===== config.mk =====
export PLATFORM = asap7
export DESIGN_NAME = mux_sel_arbiter
export DESIGN_NICKNAME = d
export VERILOG_FILES = /design/src/rtl/mux_sel_arbiter.sv
export SDC_FILE = /design/constraint.sdc
export NUM_CORES = 1
export LEC_CHECK = 0
export ABC_CLOCK_PERIOD_IN_PS = 260
export BUFFER_PORTS_ARGS = -buffer_cell BUFx2_ASAP7_75t_R
export CORE_ASPECT_RATIO = 1.5
export CORE_MARGIN = 1.5
export CORE_UTILIZATION = 37
export CORNER = BC
export CTS_CLUSTER_SIZE = 25
export DETAILED_ROUTE_END_ITERATION = 16
export GPL_TIMING_DRIVEN = 0
export SYNTH_ARGS = -nofsm -noshare
export SYNTH_HDL_FRONTEND = slang
export SYNTH_SLANG_ARGS = --single-unit
export TNS_END_PERCENT = 10

===== constraint.sdc =====
# times in ps, capacitances in fF
create_clock -name clk -period 260 [get_ports clk]
set_input_delay 13 -clock clk [delete_from_list [all_inputs] [get_ports clk]]
set_output_delay 13 -clock clk [all_outputs]
set_load 1 [all_outputs]

===== src/rtl/mux_sel_arbiter.sv =====
// mux_sel_arbiter: four-source round-robin arbiter that drives the s1/s0
// selects of a downstream 4-to-1 mux and holds them while the consumer samples.
// A grant is released by ack, by the granted request dropping, or by a
// watchdog after TIMEOUT cycles; priority then rotates past the released source.
// Optional feature macro: MUX_SEL_ARBITER_LOCK_EN (adds a lock input that
// defers ack-release and freezes the watchdog while asserted).
// Parameter constraints: 1 <= TIMEOUT <= 255 and 2**CW > TIMEOUT.

module mux_sel_arbiter #(
  parameter int TIMEOUT = 15,
  parameter int CW      = 8
) (
  input  logic       clk,
  input  logic       rst,
  input  logic [3:0] req,
  input  logic       ack,
`ifdef MUX_SEL_ARBITER_LOCK_EN
  input  logic       lock,
`endif
  output logic       s1,
  output logic       s0,
  output logic [3:0] gnt,
  output logic       valid,
  output logic       tmo
);

  typedef enum logic {
    IDLE  = 1'b0,
    GRANT = 1'b1
  } state_e;

  localparam logic [CW-1:0] CNT_LAST = CW'(TIMEOUT - 1);

  state_e        state;
  logic [1:0]    sel;        // registered select pair, drives s1/s0
  logic [1:0]    ptr;        // highest-priority source for the next pick
  logic [CW-1:0] cnt;        // cycles the current grant has been held

  // Lock qualifier: constant zero when the feature is compiled out.
  logic hold;
`ifdef MUX_SEL_ARBITER_LOCK_EN
  assign hold = lock;
`else
  assign hold = 1'b0;
`endif

  // First set bit of r, scanning p, p+1, ... modulo 4. Iterating from the
  // farthest offset down lets the nearest requester overwrite the result.
  function automatic logic [1:0] rr_pick(input logic [3:0] r, input logic [1:0] p);
    logic [1:0] idx;
    rr_pick = p;
    for (int k = 3; k >= 0; k--) begin
      idx = p + 2'(k);
      if (r[idx]) rr_pick = idx;
    end
  endfunction

  function automatic logic [3:0] onehot(input logic [1:0] i);
    onehot = 4'b0001 << i;
  endfunction

  // Release decode and the candidate picks for both states.
  logic       ack_rel;
  logic       drop_rel;
  logic       expire;
  logic       release_now;
  logic [1:0] ptr_next;
  logic [3:0] masked_req;
  logic [1:0] next_pick;
  logic [1:0] idle_pick;

  // NOTE: every always_comb output gets a value on every path (defaults first),
  // otherwise synthesis infers a latch to remember the old value.
  always_comb begin
    ack_rel     = 1'b0;
    drop_rel    = 1'b0;
    expire      = 1'b0;
    release_now = 1'b0;
    if (state == GRANT) begin
      ack_rel  = ack & ~hold;
      drop_rel = ~req[sel];
      // Watchdog fires only when nothing else is releasing; a frozen
      // watchdog (lock held) never fires.
      expire   = (cnt == CNT_LAST) & ~ack & req[sel] & ~hold;
      release_now = ack_rel | drop_rel | expire;
    end
    ptr_next   = sel + 2'd1;
    // The released source sits out this edge's re-pick, so a timed-out
    // requester cannot immediately win again.
    masked_req = req & ~onehot(sel);
    next_pick  = rr_pick(masked_req, ptr_next);
    idle_pick  = rr_pick(req, ptr);
  end

  // Arbiter FSM: state, pointer, watchdog and all registered outputs.
  // NOTE: sequential state uses non-blocking assignments so every register
  // samples the pre-edge values, independent of statement order.
  always_ff @(posedge clk or posedge rst) begin
    if (rst) begin
      state <= IDLE;
      sel   <= 2'd0;
      ptr   <= 2'd0;
      cnt   <= '0;
      gnt   <= 4'b0000;
      valid <= 1'b0;
      tmo   <= 1'b0;
    end else begin
      case (state)
        IDLE: begin
          tmo <= 1'b0;
          if (req != 4'b0000) begin
            state <= GRANT;
            sel   <= idle_pick;
            gnt   <= onehot(idle_pick);
            valid <= 1'b1;
            cnt   <= '0;
          end
        end
        GRANT: begin
          tmo <= expire;
          if (release_now) begin
            ptr <= ptr_next;
            if (masked_req != 4'b0000) begin
              // Back-to-back hand-over: valid stays high, no bubble.
              sel <= next_pick;
              gnt <= onehot(next_pick);
              cnt <= '0;
            end else begin
              // Selects keep their last value; only gnt/valid drop.
              state <= IDLE;
              gnt   <= 4'b0000;
              valid <= 1'b0;
            end
          end else if (!hold) begin
            cnt <= cnt + CW'(1);
          end
        end
        default: begin
          state <= IDLE;
          gnt   <= 4'b0000;
          valid <= 1'b0;
          tmo   <= 1'b0;
        end
      endcase
    end
  end

  assign s1 = sel[1];
  assign s0 = sel[0];

endmodule


* Yosys cells after proc, flatten, opt, wreduce, memory -nomap -nowiden
Index checks and enable logic that the tools add are counted. W data, S select, Z words.
Word-level totals: input port bits 7, register bits after elaboration 19, logic and storage cells 97
Operators by class: reductions and logical operators 7, equal/unequal tests 6, add/subtract/negate cells 8, mux-type cells 48, shifts and indexed selects 3, magnitude comparators 9, bitwise gates (word level) 9
Operators with widths (number):
- $lt A2 B3 Y1 const B | 9
- $mux W8 | 3
- $mux W2 | 11
- $bmux W1 S2 | 9
- $mux W1 | 16
- $pmux W8 S2 | 1
- $mux W4 | 3
- $shl A1 B2 Y4 const A | 3
- $add A2 B2 Y2 const B | 4
- $add A8 B1 Y8 const B | 1
- $eq A8 B4 Y1 const B | 1
- $pmux W4 S2 | 1
- $reduce_bool A4 Y1 | 2
- $add A2 B1 Y2 const B | 3
- $pmux W1 S2 | 3
- $reduce_and A2 Y1 | 3
- $reduce_and A3 Y1 | 2
- $and A4 B4 Y4 | 1
- $ne A2 B1 Y1 const B | 2
- $ne A2 B2 Y1 const B | 2
- $not A4 Y4 | 1
- $pmux W2 S2 | 1
- $ne A3 B2 Y1 const B | 1
- $not A1 Y1 | 3
- other kinds (2) | 4

* Longest topological paths before layout
Gate-level depths: netlist of the first run.
depth after elaboration 13, depth in mapped cells 8, gate-level depth less buffers 6

* Worst setup path after synthesis of the first run
OpenSTA, ideal clock, no wires.
path kind reg-to-reg, start reg cnt[4], end reg sel[1], stages on the path, launching flop included 8, clock period less this slack 208.4 ps, setup time 14.6 ps, arrival time 193.8 ps, path buffers 1, slack 51.6 ps, cells stage by stage DFFASRHQNx1 AND4x1 AND5x2 OR5x1 BUFx6f AND2x4 AO21x1 OA21x2
Between the ends: word-level cells in the longest chain between the ends 7
RTL lines:
- from (decl) | line 37 | logic [CW-1:0] cnt;
- from (signal assigned) | line 135 | cnt <= cnt + CW'(1);
- $eq A8 B4 Y1 | line 84 | expire = (cnt == CNT_LAST) & ~ack & req[sel] & ~hold;
- $and A1 B1 Y1 (2 in series) | line 84
- $or A1 B1 Y1 | line 85 | release_now = ack_rel | drop_rel | expire;
- $mux W1 | line 79 | if (state == GRANT) begin
- $ne A2 B1 Y1 (no line)
- $reduce_and A3 Y1 (no line)
- to (signal assigned) | line 113 | sel <= idle_pick;
- to (signal assigned) | line 125 | sel <= next_pick;
- to (decl) | line 35 | logic [1:0] sel;
Every way passes these cells. A chain may end at the register's enable or synchronous reset.

* Worst setup path in the final report of the first run
start reg sel[0], end reg cnt[4]
Between the ends: word-level cells in the longest chain between the ends 8, elaborated cells on any way between the ends 15
RTL lines:
- $bmux W1 S2 | line 81, 84
- $mux W1 (implied by the code) | line 81, 84
- $not A1 Y1 | line 81 | drop_rel = ~req[sel];
- $or A1 B1 Y1 (2 in series) | line 85
- $mux W1 | line 79
- $mux W8 / $ne A3 B2 Y1 (equally long branches)
- $pmux W8 S2 / $reduce_and A2 Y1 (equally long branches)
Parallel ways exist; a longest one is shown, timed or not. The select of a mux whose other input is x is not followed.

==> flow_results.org, run 1 <==
** Floorplan
- The floorplan step defined a die boundary enclosing around 110 µm².
- Placement row count :: 33
- Initial standard-cell utilization of the core :: 38.6%
- Total core area :: 54.9 µm²
- For this design the top-level I/O count stands at 15.
- From bottom edge to top edge, the die measures 12.3 µm.
- In this run the horizontal extent of the chip is 9.18 µm.

** Timing
- Final critical-path required period :: 224 ps
- Dividing the final minimum period by the clock period gives 86.2%.
- Relative slew slack :: 62.8%
- Setup violation total in the final timing report :: 0
- RSZ-0062 raised after global routing :: false
- Hold is met by 1.79 ps.
- Static timing analysis puts the maximum clock frequency at around 4.5 GHz.
- For the pin with the worst max-slew slack, the measured transition is 119 ps.
- Post-route clock skew :: around 2.8 ps
- Total negative setup slack :: 0 ps
- Number of pins exceeding their max-slew limit in the final report :: 0
- The number of hold violations in the final report was 0.

** Yosys
- Post-Synthesis Cell Area :: 21.2 µm²
- Top cells by area, synth :: DFFASRHQNx1_ASAP7_75t_R (34%), AO21x1_ASAP7_75t_R (7.4%), OA21x2_ASAP7_75t_R (6.3%)
- Number of different library cells in the post-synthesis netlist :: 35
- Seq/Total Area, Yosys :: 34.0%
- For this run, the number of Yosys warnings is 1.
- Number of standard cells after synthesis :: 159
- After Yosys synthesis, XOR and XNOR cells account for 0.757% of the synthesized area.
- Share of flip-flops with an asynchronous set or reset after synthesis :: 100%
- Cell taking the most area after synthesis :: DFFASRHQNx1_ASAP7_75t_R
- Area share of the largest cell type after synthesis :: 34.0%
- Averaged over all synthesized cells, the footprint is 0.133 µm².
- After synthesis, the largest family of logic cells by area is compound AO/OA/AOI/OAI gates.
- Counting flops and latches in the post-synthesis netlist gives 19.
- The synthesized netlist devotes 21.8% of its cell area to simple gates.
- Summing the areas of all fa, ha and maj instances in the mapped netlist gives 0% of the synthesized area.
- Compound-cell area share of the yosys netlist :: between 30% and 40%
- Dominant synthesized flop cell :: DFFASRHQNx1_ASAP7_75t_R

** Cells and area
- In the layout the commonest cells are DFFASRHQNx1_ASAP7_75t_R (19), TIEHIx1_ASAP7_75t_R (19), INVx1_ASAP7_75t_R (18), AO21x1_ASAP7_75t_R (18), BUFx2_ASAP7_75t_R (15).
- Post-synthesis to final-layout area growth :: 18.7%
- Share of final-layout standard cells stronger than drive strength 1 :: 35.9%
- Non-Filler Instances :: roughly 260
- 0 antenna diodes ended up in the layout.
- The final layout contains 200 nets.
- Fill cells in the final layout number a little over 300.
- Utilization after layout :: 45.9%

** Drt
- In the final routing, the length of wire on M2 measures 152 µm.
- Wires add up to about 430 µm.
- Post-detailed-route count of antenna-violating nets :: 0
- Dividing the detail-routed via count by the number of cells gives 6.14.
- Count of routing violations after the opening detailed-route iteration :: 31
- Before antenna repair, the detailed router went through 2 iterations.
- Vias after detailed routing :: 1,585
- After detailed routing, the M3 layer carries 246 µm of wire.
- Count of unresolved DRC violations after routing :: 0
- After detailed routing, the M4 layer carries 20 µm of wire.
- Dividing the detail-routed wire length by the instance count gives ~1.7 µm.

** Worst setup path
- Traced cell by cell, the critical path runs through BUFx3 -> OR5x1 -> INVx1 -> AO211x2 -> AND3x2 -> AO21x1 -> OA21x2.
- The critical path contains buffers and inverters numbering 2 combined.
- Worst-path cell with the longest stage delay :: DFFASRHQNx1_ASAP7_75t_R
- The critical path in this run is classified as reg2reg.
- The worst setup path is launched from a flip-flop.
- Crit Path Max Fanout :: 10
- Worst endpoint required time :: 282 ps
- The largest single stage delay on the critical path is 57 ps.
- Reg-to-reg slack, setup :: 36 ps
- CP top delay family :: simple AND/OR/NAND/NOR gates
- Counting cells, the worst reg-to-reg path comes to 7.
- The worst setup path is captured at a flip-flop.
- In this run the critical register-to-register path is captured at cnt[4].
- STA puts the critical path data arrival time at about 250 ps.
- Critical R2R Launch :: sel[0]

** Power
- Power density over cell area :: roughly 29,000 nW/µm²
- Worst ir drop on vdd :: 0.00494 V
- Static leakage :: about 0.012 µW

** CTS
- Hold_buf cts :: 0
- Post-CTS Setup Inserts :: 0
- In this run the number of H-tree levels came out at 1.
- Clock tree synthesis found a total of 19 sinks.
- Buffer cell driving the clock tree root :: BUFx2_ASAP7_75t_R
- Clock edge transition at the registers on the reported setup and hold paths :: between 20 and 30 ps
- Clock tree from TritonCTS :: done
- Buffers from clock root to sink, at most :: 2
- Clock latency on the worst-skew pair, taken at its later pin, is 34 ps.
- The number of gates resized after CTS was 0.
- Counting the buffers created by CTS gives 3.

** Global routing
- Entering global routing, the biggest net connects 20 pins.
- Overflow after GRT :: 0
- The number of global-route vias before repair was 1,463.
- Global-route wire length before repair :: 680 µm
- Total Routing Usage GR :: ~4.5%

** Run status
- Run status :: complete, no violations

** Place
- Cell count after placement :: 254
- RePlAce Congestion :: about 0.5
- The HPWL after detailed placement is 332 µm.
- Count of buffers inserted at the top-level ports :: 11

** Run
- The tool flagged a number of max-cap violations equal to 0.

** Worst hold path
- Class of the tightest hold or removal check :: in2async
how the worst max path moves through the flow:
stage,from,end,cells after the start
4_1_cts,sel[0],cnt[4],7
3_3_place_gp,cnt[4],sel[1],7
2_1_floorplan,cnt[4],sel[1],7
6_report,sel[0],cnt[4],7
3_5_place_dp,sel[0],cnt[6],7
5_1_grt,sel[0],cnt[6],7
power by group:
part | internal [µW] | switching [µW]
Combinational | 232 | 229
Clock | 41.7 | 36.6
Sequential | 147 | 34.7
Total | 421 | 300
sequential cells by signal, summed over array words and instances, names as in the netlist:
name	cells
cnt	8
tmo	1
gnt	4
state	1
ptr	2
valid	1
sel	2
cells by family (layout without fill, tap and decap cells):
| kind of cell | after synthesis | after routing |
|---|---|---|
| other cells | 1 | 19 |
| xor+xnor | 1 | 1 |
| simple gates | 46 | 46 |
| buf+inv | 31 | 46 |
| compound gates | 61 | 61 |
| flops | 19 | 19 |
metal layers:
metal	track usage (%)	part of all wire [%]	vias up
M7	0	0	-
M6	0	0	0
M5	1.19	2.3	0
M4	0.920	4.7	12
M3	10.7	57	63
M2	8.81	35	898
M1	-	-	612
per-stage QoR:
step           cell area, µm²  worst slack, ps  power, µW
2_1_floorplan            22.0             51.6        579
3_3_place_gp             24.7             43.3        640
3_5_place_dp             24.7             40.7        647
4_1_cts                  25.2             35.5        724
5_1_grt                  25.2             29.9        747
6_report                 25.2             35.8        721
cell usage after synthesis, types with 3 or more instances:
| cell type | instances |
|---|---|
| AND2x2_ASAP7_75t_R | 8 |
| AND3x1_ASAP7_75t_R | 4 |
| AO21x1_ASAP7_75t_R | 18 |
| AO221x1_ASAP7_75t_R | 4 |
| AOI21x1_ASAP7_75t_R | 5 |
| BUFx6f_ASAP7_75t_R | 5 |
| DFFASRHQNx1_ASAP7_75t_R | 19 |
| INVx1_ASAP7_75t_R | 18 |
| INVx2_ASAP7_75t_R | 4 |
| NAND2x1_ASAP7_75t_R | 8 |
| NOR2x1_ASAP7_75t_R | 5 |
| OA211x2_ASAP7_75t_R | 4 |
| OA21x2_ASAP7_75t_R | 13 |
| OAI21x1_ASAP7_75t_R | 7 |
| OR2x2_ASAP7_75t_R | 4 |
| OR3x1_ASAP7_75t_R | 6 |
| OR5x1_ASAP7_75t_R | 3 |
area by class of cell:
class                   count  area [µm²]  share of cell area [%]
tie cells                  19       0.831                    3.30
multi-input cells         108        11.9                    47.2
inverters                  23        1.09                    4.35
repair buffers             11       0.802                    3.19
well taps                  66        1.92                    7.65
plain buffers               8       0.977                    3.88
clock buffers               4       0.452                    1.80
flip-flops and latches     19        7.20                    28.6
Note: power is estimated with default switching activity, not from simulation.
==> inputs of run 2 (changes only) <==
--- a/config.mk
+++ b/config.mk
@@ -6,14 +6,15 @@
 export NUM_CORES = 1
 export LEC_CHECK = 0
 export ABC_CLOCK_PERIOD_IN_PS = 260
-export BUFFER_PORTS_ARGS = -buffer_cell BUFx2_ASAP7_75t_R
 export CORE_ASPECT_RATIO = 1.5
 export CORE_MARGIN = 1.5
 export CORE_UTILIZATION = 37
 export CORNER = BC
 export CTS_CLUSTER_SIZE = 25
 export DETAILED_ROUTE_END_ITERATION = 16
+export DONT_BUFFER_PORTS = 1
 export GPL_TIMING_DRIVEN = 0
+export SETUP_SLACK_MARGIN = 30.0
 export SYNTH_ARGS = -nofsm -noshare
 export SYNTH_HDL_FRONTEND = slang
 export SYNTH_SLANG_ARGS = --single-unit
==> flow_results.org, run 2 (synthesized netlist as in run 1, its figures left out) <==
** Run status
- Run status: complete, no violations (unchanged).

** CTS
- The H-tree depth was 1 (unchanged).
- Post-cts resize count :: 0 (unchanged)
- Clock latency on the worst-skew pair :: 35 ps (was 34 ps)
- The CTS buffer count is 3 (unchanged).
- Clock edge transition at the registers on the reported setup and hold paths :: 26 ps (about the same)
- The clock tree from TritonCTS was done (unchanged).
- Buffers from clock root to sink, at most :: 2 (unchanged)
- The library cell used as clock root buffer is BUFx2_ASAP7_75t_R (unchanged).
- The number of sinks handled by clock tree synthesis came to 19 (unchanged).

** Cells and area
- Final net count :: 191 (was 200)
- Top library cells by usage in the layout, fill and taps aside: DFFASRHQNx1_ASAP7_75t_R (19), TIEHIx1_ASAP7_75t_R (19), INVx1_ASAP7_75t_R (18), AO21x1_ASAP7_75t_R (18), OA21x2_ASAP7_75t_R (13) (was DFFASRHQNx1_ASAP7_75t_R (19), TIEHIx1_ASAP7_75t_R (19), INVx1_ASAP7_75t_R (18), AO21x1_ASAP7_75t_R (18), BUFx2_ASAP7_75t_R (15)).
- The register with the most flip-flops is cnt (unchanged).
- Flip-flop count of the largest register after layout :: 8 (unchanged)
- Reg area :: 7.20 µm² (unchanged)
- Registers with the most flip-flops :: cnt x8, gnt x4 (unchanged)
- Final antenna diode count :: 0 (unchanged)
- Post-route cell area :: 24.5 µm² (was 25.2 µm²)
- The area of the multi-input gates came to 11.9 µm² (unchanged).
- The number of fill cells in the layout was 293 (was 304).
- Share of final-layout standard cells stronger than drive strength 1 :: 32.8% (was 35.9%)
- Post-synthesis to final-layout area growth :: 15.6% (was 18.7%)
- The fraction of the core area covered by cells at the end of the flow came to 44.7% (was 45.9%).

** Global routing
- Global-route wire length before repair :: 693 µm (was 680 µm)
- The total routing resource utilization after global routing came to 4.70% (was 4.53%).
- Number of global-route vias before repair :: 1,469 (was 1,463)
- The pin count of the biggest net entering global routing was 20 (unchanged).
- The leftover overflow at the end of global routing was 0 (unchanged).

** Drt
- Count of unresolved DRC violations after routing :: 0 (unchanged)
- Post-detailed-route count of antenna-violating nets :: 0 (unchanged)
- The count of vias placed by the detailed router is 1,566 (was 1,585).
- Avg Vias per Cell :: 6.29 (was 6.14)
- Total iterations of the first detailed-routing run :: 4 (was 2)
- The sum of routed wire length over all layers is 428 µm (was 429 µm).
- Post-DR wirelength/cell :: 1.72 µm (was 1.66 µm)
- Count of routing violations after the opening detailed-route iteration :: 21 (was 31)

** Power
- The largest voltage drop on the vdd net came to 0.00443 V (was 0.00494 V).
- Relative contribution of the clock network to total power :: 11.0% (was 10.9%)
- Share of total power in combinational logic :: 62.9% (was 63.9%)
- The total internal power is 405 µW (was 421 µW).
- The static leakage came to 0.0117 µW (was 0.0121 µW).
- The net load switching power came to 295 µW (was 300 µW).
- The total power per unit cell area was 28,600 nW/µm² (was 28,700 nW/µm²).
- The total power draw was 700 µW (was 721 µW).
- Sequential group share of total power :: 26.1% (was 25.3%)
- Switch share :: 42.2% (was 41.6%)

** Worst setup path
- Number of cells on the worst reg-to-reg path :: 7 (unchanged)
- Max stage delay on crit path :: 56 ps (was 57 ps)
- The critical path start-end classification was reg2reg (unchanged).
- Arrival time at the worst endpoint :: 248 ps (was 246 ps)
- Cells along the critical path :: BUFx3 -> OR5x1 -> INVx1 -> AO211x2 -> AND3x2 -> AO21x1 -> OA21x2 (unchanged)
- Worst-path cell with the longest stage delay :: DFFASRHQNx1_ASAP7_75t_R (unchanged)
- The startpoint kind of the worst setup timing path is a flip-flop (unchanged).
- The critical path's top delay family is simple AND/OR/NAND/NOR gates (unchanged).
- The total buffers and inverters traversed by the critical path came to 2 (unchanged).
- The kind of end point of the critical path was a flip-flop (unchanged).
- Crit path depth :: 7 (unchanged)
- Crit Path Max Fanout :: 10 (unchanged)
- Worst endpoint required time :: 282 ps (about the same)

** Timing
- Final critical-path required period :: 226 ps (was 224 ps)
- Min setup slack post-route :: 34.0 ps (was 35.8 ps)
- Top achievable clock speed :: 4.43 GHz (was 4.46 GHz)
- The number of hold violations in the final report came to 0 (unchanged).
- The slew of the pin with the lowest slew margin came to 119 ps (about the same).
- The share of the clock period used by the worst path after layout is 86.9% (was 86.2%).
- Number of pins exceeding their max-slew limit in the final report :: 0 (unchanged)
- Post-route clock skew :: 3.31 ps (was 2.79 ps)
- The setup TNS was 0 ps (unchanged).
- The worst slew slack as a fraction of its limit is 62.8% (about the same).
- RSZ-0062 raised after global routing: false (unchanged).
- The number of failing setup endpoints in the final timing report is 0 (unchanged).

** Floorplan
- The area of the die came to 113 µm² (unchanged).
- Placement row count :: 33 (unchanged)
- The die outline width is 9.18 µm (unchanged).
- Total core area :: 54.9 µm² (unchanged)
- Boundary Pins :: 15 (unchanged)
- The die height was 12.3 µm (unchanged).
- Initial standard-cell utilization of the core :: 38.6% (unchanged)

** Worst hold path
- Hold depth :: 3
- The worst min-delay path class is in2reg (was in2async).

** Place
- RePlAce Congestion :: 0.506 (about the same)
- The worst slack at placement came to 41.4 ps (was 40.7 ps).
- The count of input and output buffers is 0 (was 11).
- The total placed instance area is 23.9 µm² (was 24.7 µm²).
- HPWL after detailed placement :: 336 µm (was 332 µm)

** Run
- Maximum capacitance violations :: 0 (unchanged)
## run 2: changes by cell type in the layout (fill, tap and decap cells not counted)
cell,before,now
BUFx2_ASAP7_75t_R,15,6
## run 2: power by group through the flow
stage,Clock [µW],Combinational [µW],Sequential (µW)
after floorplan,0,398,181
after global placement,0,433,185
after detailed placement,0,438,186
after CTS,78.5,441,183
after global routing,82.0,458,186
final,77.1,440,182
## run 2: area by class of cell
type / count / share of cell area [%]
timing repair buffer: 2 / 0.595
multi-input combinational: 108 / 48.5
tie: 19 / 3.39
clock buffer: 4 / 1.85
tap: 66 / 7.86
sequential: 19 / 29.4
inverter: 23 / 4.46
buffer: 8 / 3.99
## run 2: repair_timing
action	in CTS	in global routing
setup buffers	0	0
endpoints found under the hold margin	20	0
hold buffers	2	0
## run 2: worst reg2reg max path, stage delays in order, from the launching register on
cell                     delay (ps)
DFFASRHQNx1_ASAP7_75t_R          56
BUFx3_ASAP7_75t_R                28
OR5x1_ASAP7_75t_R                31
INVx1_ASAP7_75t_R                11
AO211x2_ASAP7_75t_R              22
AND3x2_ASAP7_75t_R               32
AO21x1_ASAP7_75t_R               18
OA21x2_ASAP7_75t_R               15
## run 2: metrics by stage
stage | std cells | hold WS (ps)
2_1_floorplan | 177 | 24.5
3_3_place_gp | 243 | 28.6
3_5_place_dp | 243 | 28.9
4_1_cts | 249 | 1.26
5_1_grt | 249 | 0.904
6_report | 249 | 1.71
## run 2: worst paths after layout
path,slack [ps],to,startpoint
min,2,tmo,ack
max reg2reg,34,cnt[5],sel[0]
max,34,cnt[5],sel[0]
max in group asynchronous,237,cnt[5],rst
min reg2reg,49,valid,valid
min in group asynchronous,3,gnt[3],rst
## run 2: routing by layer
layer  wire, µm  share of wire (%)  up-vias  track usage, %
M7            0                  0        -               0
M6            0                  0        0               0
M5           12                2.8        0            1.60
M4           28                6.5       14            1.03
M3          250                 58       83            11.7
M2          136                 32      875            8.09
M1            -                  -      594               -
==> inputs of run 3 (changes only) <==
--- a/config.mk
+++ b/config.mk
@@ -6,7 +6,6 @@
 export NUM_CORES = 1
 export LEC_CHECK = 0
 export ABC_CLOCK_PERIOD_IN_PS = 260
-export CORE_ASPECT_RATIO = 1.5
 export CORE_MARGIN = 1.5
 export CORE_UTILIZATION = 37
 export CORNER = BC
==> flow_results.org, run 3 (synthesized netlist as in run 1, its figures left out) <==
** Timing
- RSZ-0062 raised after global routing: false (unchanged).
- Actual transition at the worst max-transition pin :: 118 ps (was 119 ps)
- Total negative setup slack :: 0 ps (unchanged)
- Total count of hold-check failures in the final report :: 0 (unchanged)
- The number of failing setup endpoints in the final timing report was 0 (unchanged).
- Final critical-path required period :: 221 ps (was 226 ps)
- Relative slew slack :: 63.1% (was 62.8%)
- Number of pins exceeding their max-slew limit in the final report :: 0 (unchanged)
- Share of the clock period used by the worst path after layout :: 85.2% (was 86.9%)
- Post-route clock skew :: 3.18 ps (was 3.31 ps)
- Top achievable clock speed :: 4.52 GHz (was 4.43 GHz)

** Cells and area
- Share of final-layout standard cells stronger than drive strength 1 :: 32.8% (unchanged)
- The number of nets in the final layout was 191 (unchanged).
- Registers with the most flip-flops: cnt x8, gnt x4 (unchanged).
- Top library cells by usage in the layout, fill and taps aside :: DFFASRHQNx1_ASAP7_75t_R (19), TIEHIx1_ASAP7_75t_R (19), INVx1_ASAP7_75t_R (18), AO21x1_ASAP7_75t_R (18), OA21x2_ASAP7_75t_R (13) (unchanged)
- Final antenna diode count :: 0 (unchanged)
- The number of flip-flops in the largest register is 8 (unchanged).
- The final design area excluding fillers is 24.1 µm² (was 24.5 µm²).
- The area growth from synthesis to layout came to 14.0% (was 15.6%).
- Most flops, register :: cnt (unchanged)
- Non-Filler Instances :: 237 (was 249)

** CTS
- Buffers from clock root to sink, at most :: 2 (unchanged)
- Clock edge transition at the registers on the reported setup and hold paths :: 26 ps (about the same)
- The clock latency reported for the late side of the worst-skew pair was 35 ps (about the same).
- The H-tree depth came to 1 (unchanged).
- The CTS buffer count was 3 (unchanged).
- The library cell used as clock root buffer is BUFx2_ASAP7_75t_R (unchanged).
- Clock tree from TritonCTS :: done (unchanged)
- The number of sinks handled by clock tree synthesis is 19 (unchanged).

** Power
- Relative contribution of the clock network to total power :: 11.2% (was 11.0%)
- The total power per unit cell area came to 28,900 nW/µm² (was 28,600 nW/µm²).
- The total internal power was 405 µW (about the same).
- NetSw :: 292 µW (was 295 µW)
- Total power :: 697 µW (was 700 µW)
- Share of total power in combinational logic :: 62.8% (was 62.9%)
- The share of total power consumed by net switching came to 41.9% (was 42.2%).
- The largest voltage drop on the vdd net came to 0.00493 V (was 0.00443 V).
- Static leakage :: 0.0117 µW (unchanged)
- Sequential group share of total power :: 26.0% (was 26.1%)

** Floorplan
- Initial standard-cell utilization of the core :: 38.7% (was 38.6%)
- The die height came to 10.6 µm (was 12.3 µm).
- Boundary Pins :: 15 (unchanged)
- The count of standard-cell rows was 27 (was 33).
- The die outline width is 10.6 µm (was 9.18 µm).
- The area of the die came to 112 µm² (was 113 µm²).
- Total core area :: 54.7 µm² (was 54.9 µm²)

** Worst setup path
- Type of element capturing the critical path :: flip-flop (unchanged)
- The startpoint kind of the worst setup timing path was a flip-flop (unchanged).
- The highest fanout seen on the critical path is 10 (unchanged).
- Arrival time at the worst endpoint :: 246 ps (was 248 ps)
- The critical path start-end classification was reg2reg (unchanged).
- Worst endpoint required time :: 285 ps (was 282 ps)

** Global routing
- The wire length of the first global-routing pass is 673 µm (was 693 µm).
- The pin count of the biggest net entering global routing was 20 (unchanged).
- The leftover overflow at the end of global routing came to 0 (unchanged).
- The number of global-route vias before repair was 1,482 (was 1,469).
- Total Routing Usage GR :: 4.59% (was 4.70%)

** Drt
- Count of routing violations after the opening detailed-route iteration :: 24 (was 21)
- Wire length after detailed routing :: 415 µm (was 428 µm)
- Post-detailed-route count of antenna-violating nets :: 0 (unchanged)
- Total M3 wirelength after detailed routing :: 219 µm (was 250 µm)
- Post-DR wirelength/cell :: 1.75 µm (was 1.72 µm)
- Vias after detailed routing :: 1,596 (was 1,566)
- Routed length on M4 :: 24 µm (was 28 µm)
- The number of vias per cell is 6.73 (was 6.29).
- Count of unresolved DRC violations after routing :: 0 (unchanged)
- The number of search-and-repair iterations in the first detailed-routing pass is 4 (unchanged).
- Wire length on M2 :: 151 µm (was 136 µm)

** Run status
- Run status: complete, no violations (unchanged).

** Run
- The number of max-cap violations is 0 (unchanged).

** Place
- The sum of net half-perimeters after detailed placement came to 320 µm (was 336 µm).
- The total placed instance area is 23.5 µm² (was 23.9 µm²).
- The total instance count after detailed placement is 231 (was 243).
- The placer's final routability congestion estimate came to 0.548 (was 0.506).
- Count of buffers inserted at the top-level ports :: 0 (unchanged)

** Worst hold path
- The worst min-delay path class was in2reg (unchanged).
[run 3: path summary, 6_finish.rpt]
check	start	endpoint	slack, ps	cells after the start
max reg2reg	cnt[4]	sel[1]	39	7
min reg2reg	valid	valid	49	2
min in group asynchronous	rst	gnt[1]	3	2
min	ack	tmo	2	3
max	cnt[4]	sel[1]	39	7
max in group asynchronous	rst	ptr[1]	236	2
[run 3: cell type report]
type,count,area (µm²)
fillers,296,30.6
multi-input cells,108,11.9
flip-flops and latches,19,7.20
well taps,54,1.57
inverters,23,1.09
plain buffers,8,0.977
tie cells,19,0.831
clock buffers,4,0.452
repair buffers,2,0.146
[run 3: repair_timing]
item                                   in CTS  in global routing
endpoints found under the hold margin      20                  0
hold buffers                                2                  0
resized for setup                           0                  0
setup endpoints to repair                   0                  0
setup buffers                               0                  0
[run 3: per-layer routing]
layer	vias up	part of all wire (%)	track usage, %
M7	-	0	0
M6	0	0	0
M5	0	4.6	1.80
M4	20	5.8	1.12
M3	86	53	9.92
M2	896	36	9.25
M1	594	-	-
[run 3: per-stage QoR]
step	util, %	setup slack [ps]	hold WS [ps]
after floorplan	-	51.6	24.5
after global placement	43.0	43.6	28.6
after detailed placement	43.0	42.8	28.5
after CTS	44.1	39.7	1.11
after global routing	44.1	33.5	2.22
final	44.1	38.6	2.14
[run 3: critical path: stages (launching register included)]
cell and delay, ps:
DFFASRHQNx1_ASAP7_75t_R 56, AND4x1_ASAP7_75t_R 28, AND5x2_ASAP7_75t_R 33, OR5x1_ASAP7_75t_R 22
BUFx6f_ASAP7_75t_R 18, AND2x4_ASAP7_75t_R 21, AO21x1_ASAP7_75t_R 14, OA21x2_ASAP7_75t_R 16
[run 3: power groups by stage]
| stage | clock network [µW] | registers (µW) | logic (µW) |
|---|---|---|---|
| floorplan | 0 | 181 | 398 |
| global placement | 0 | 184 | 431 |
| detailed placement | 0 | 185 | 437 |
| CTS | 79.4 | 182 | 439 |
| global route | 82.7 | 184 | 456 |
| finish | 77.8 | 181 | 438 |
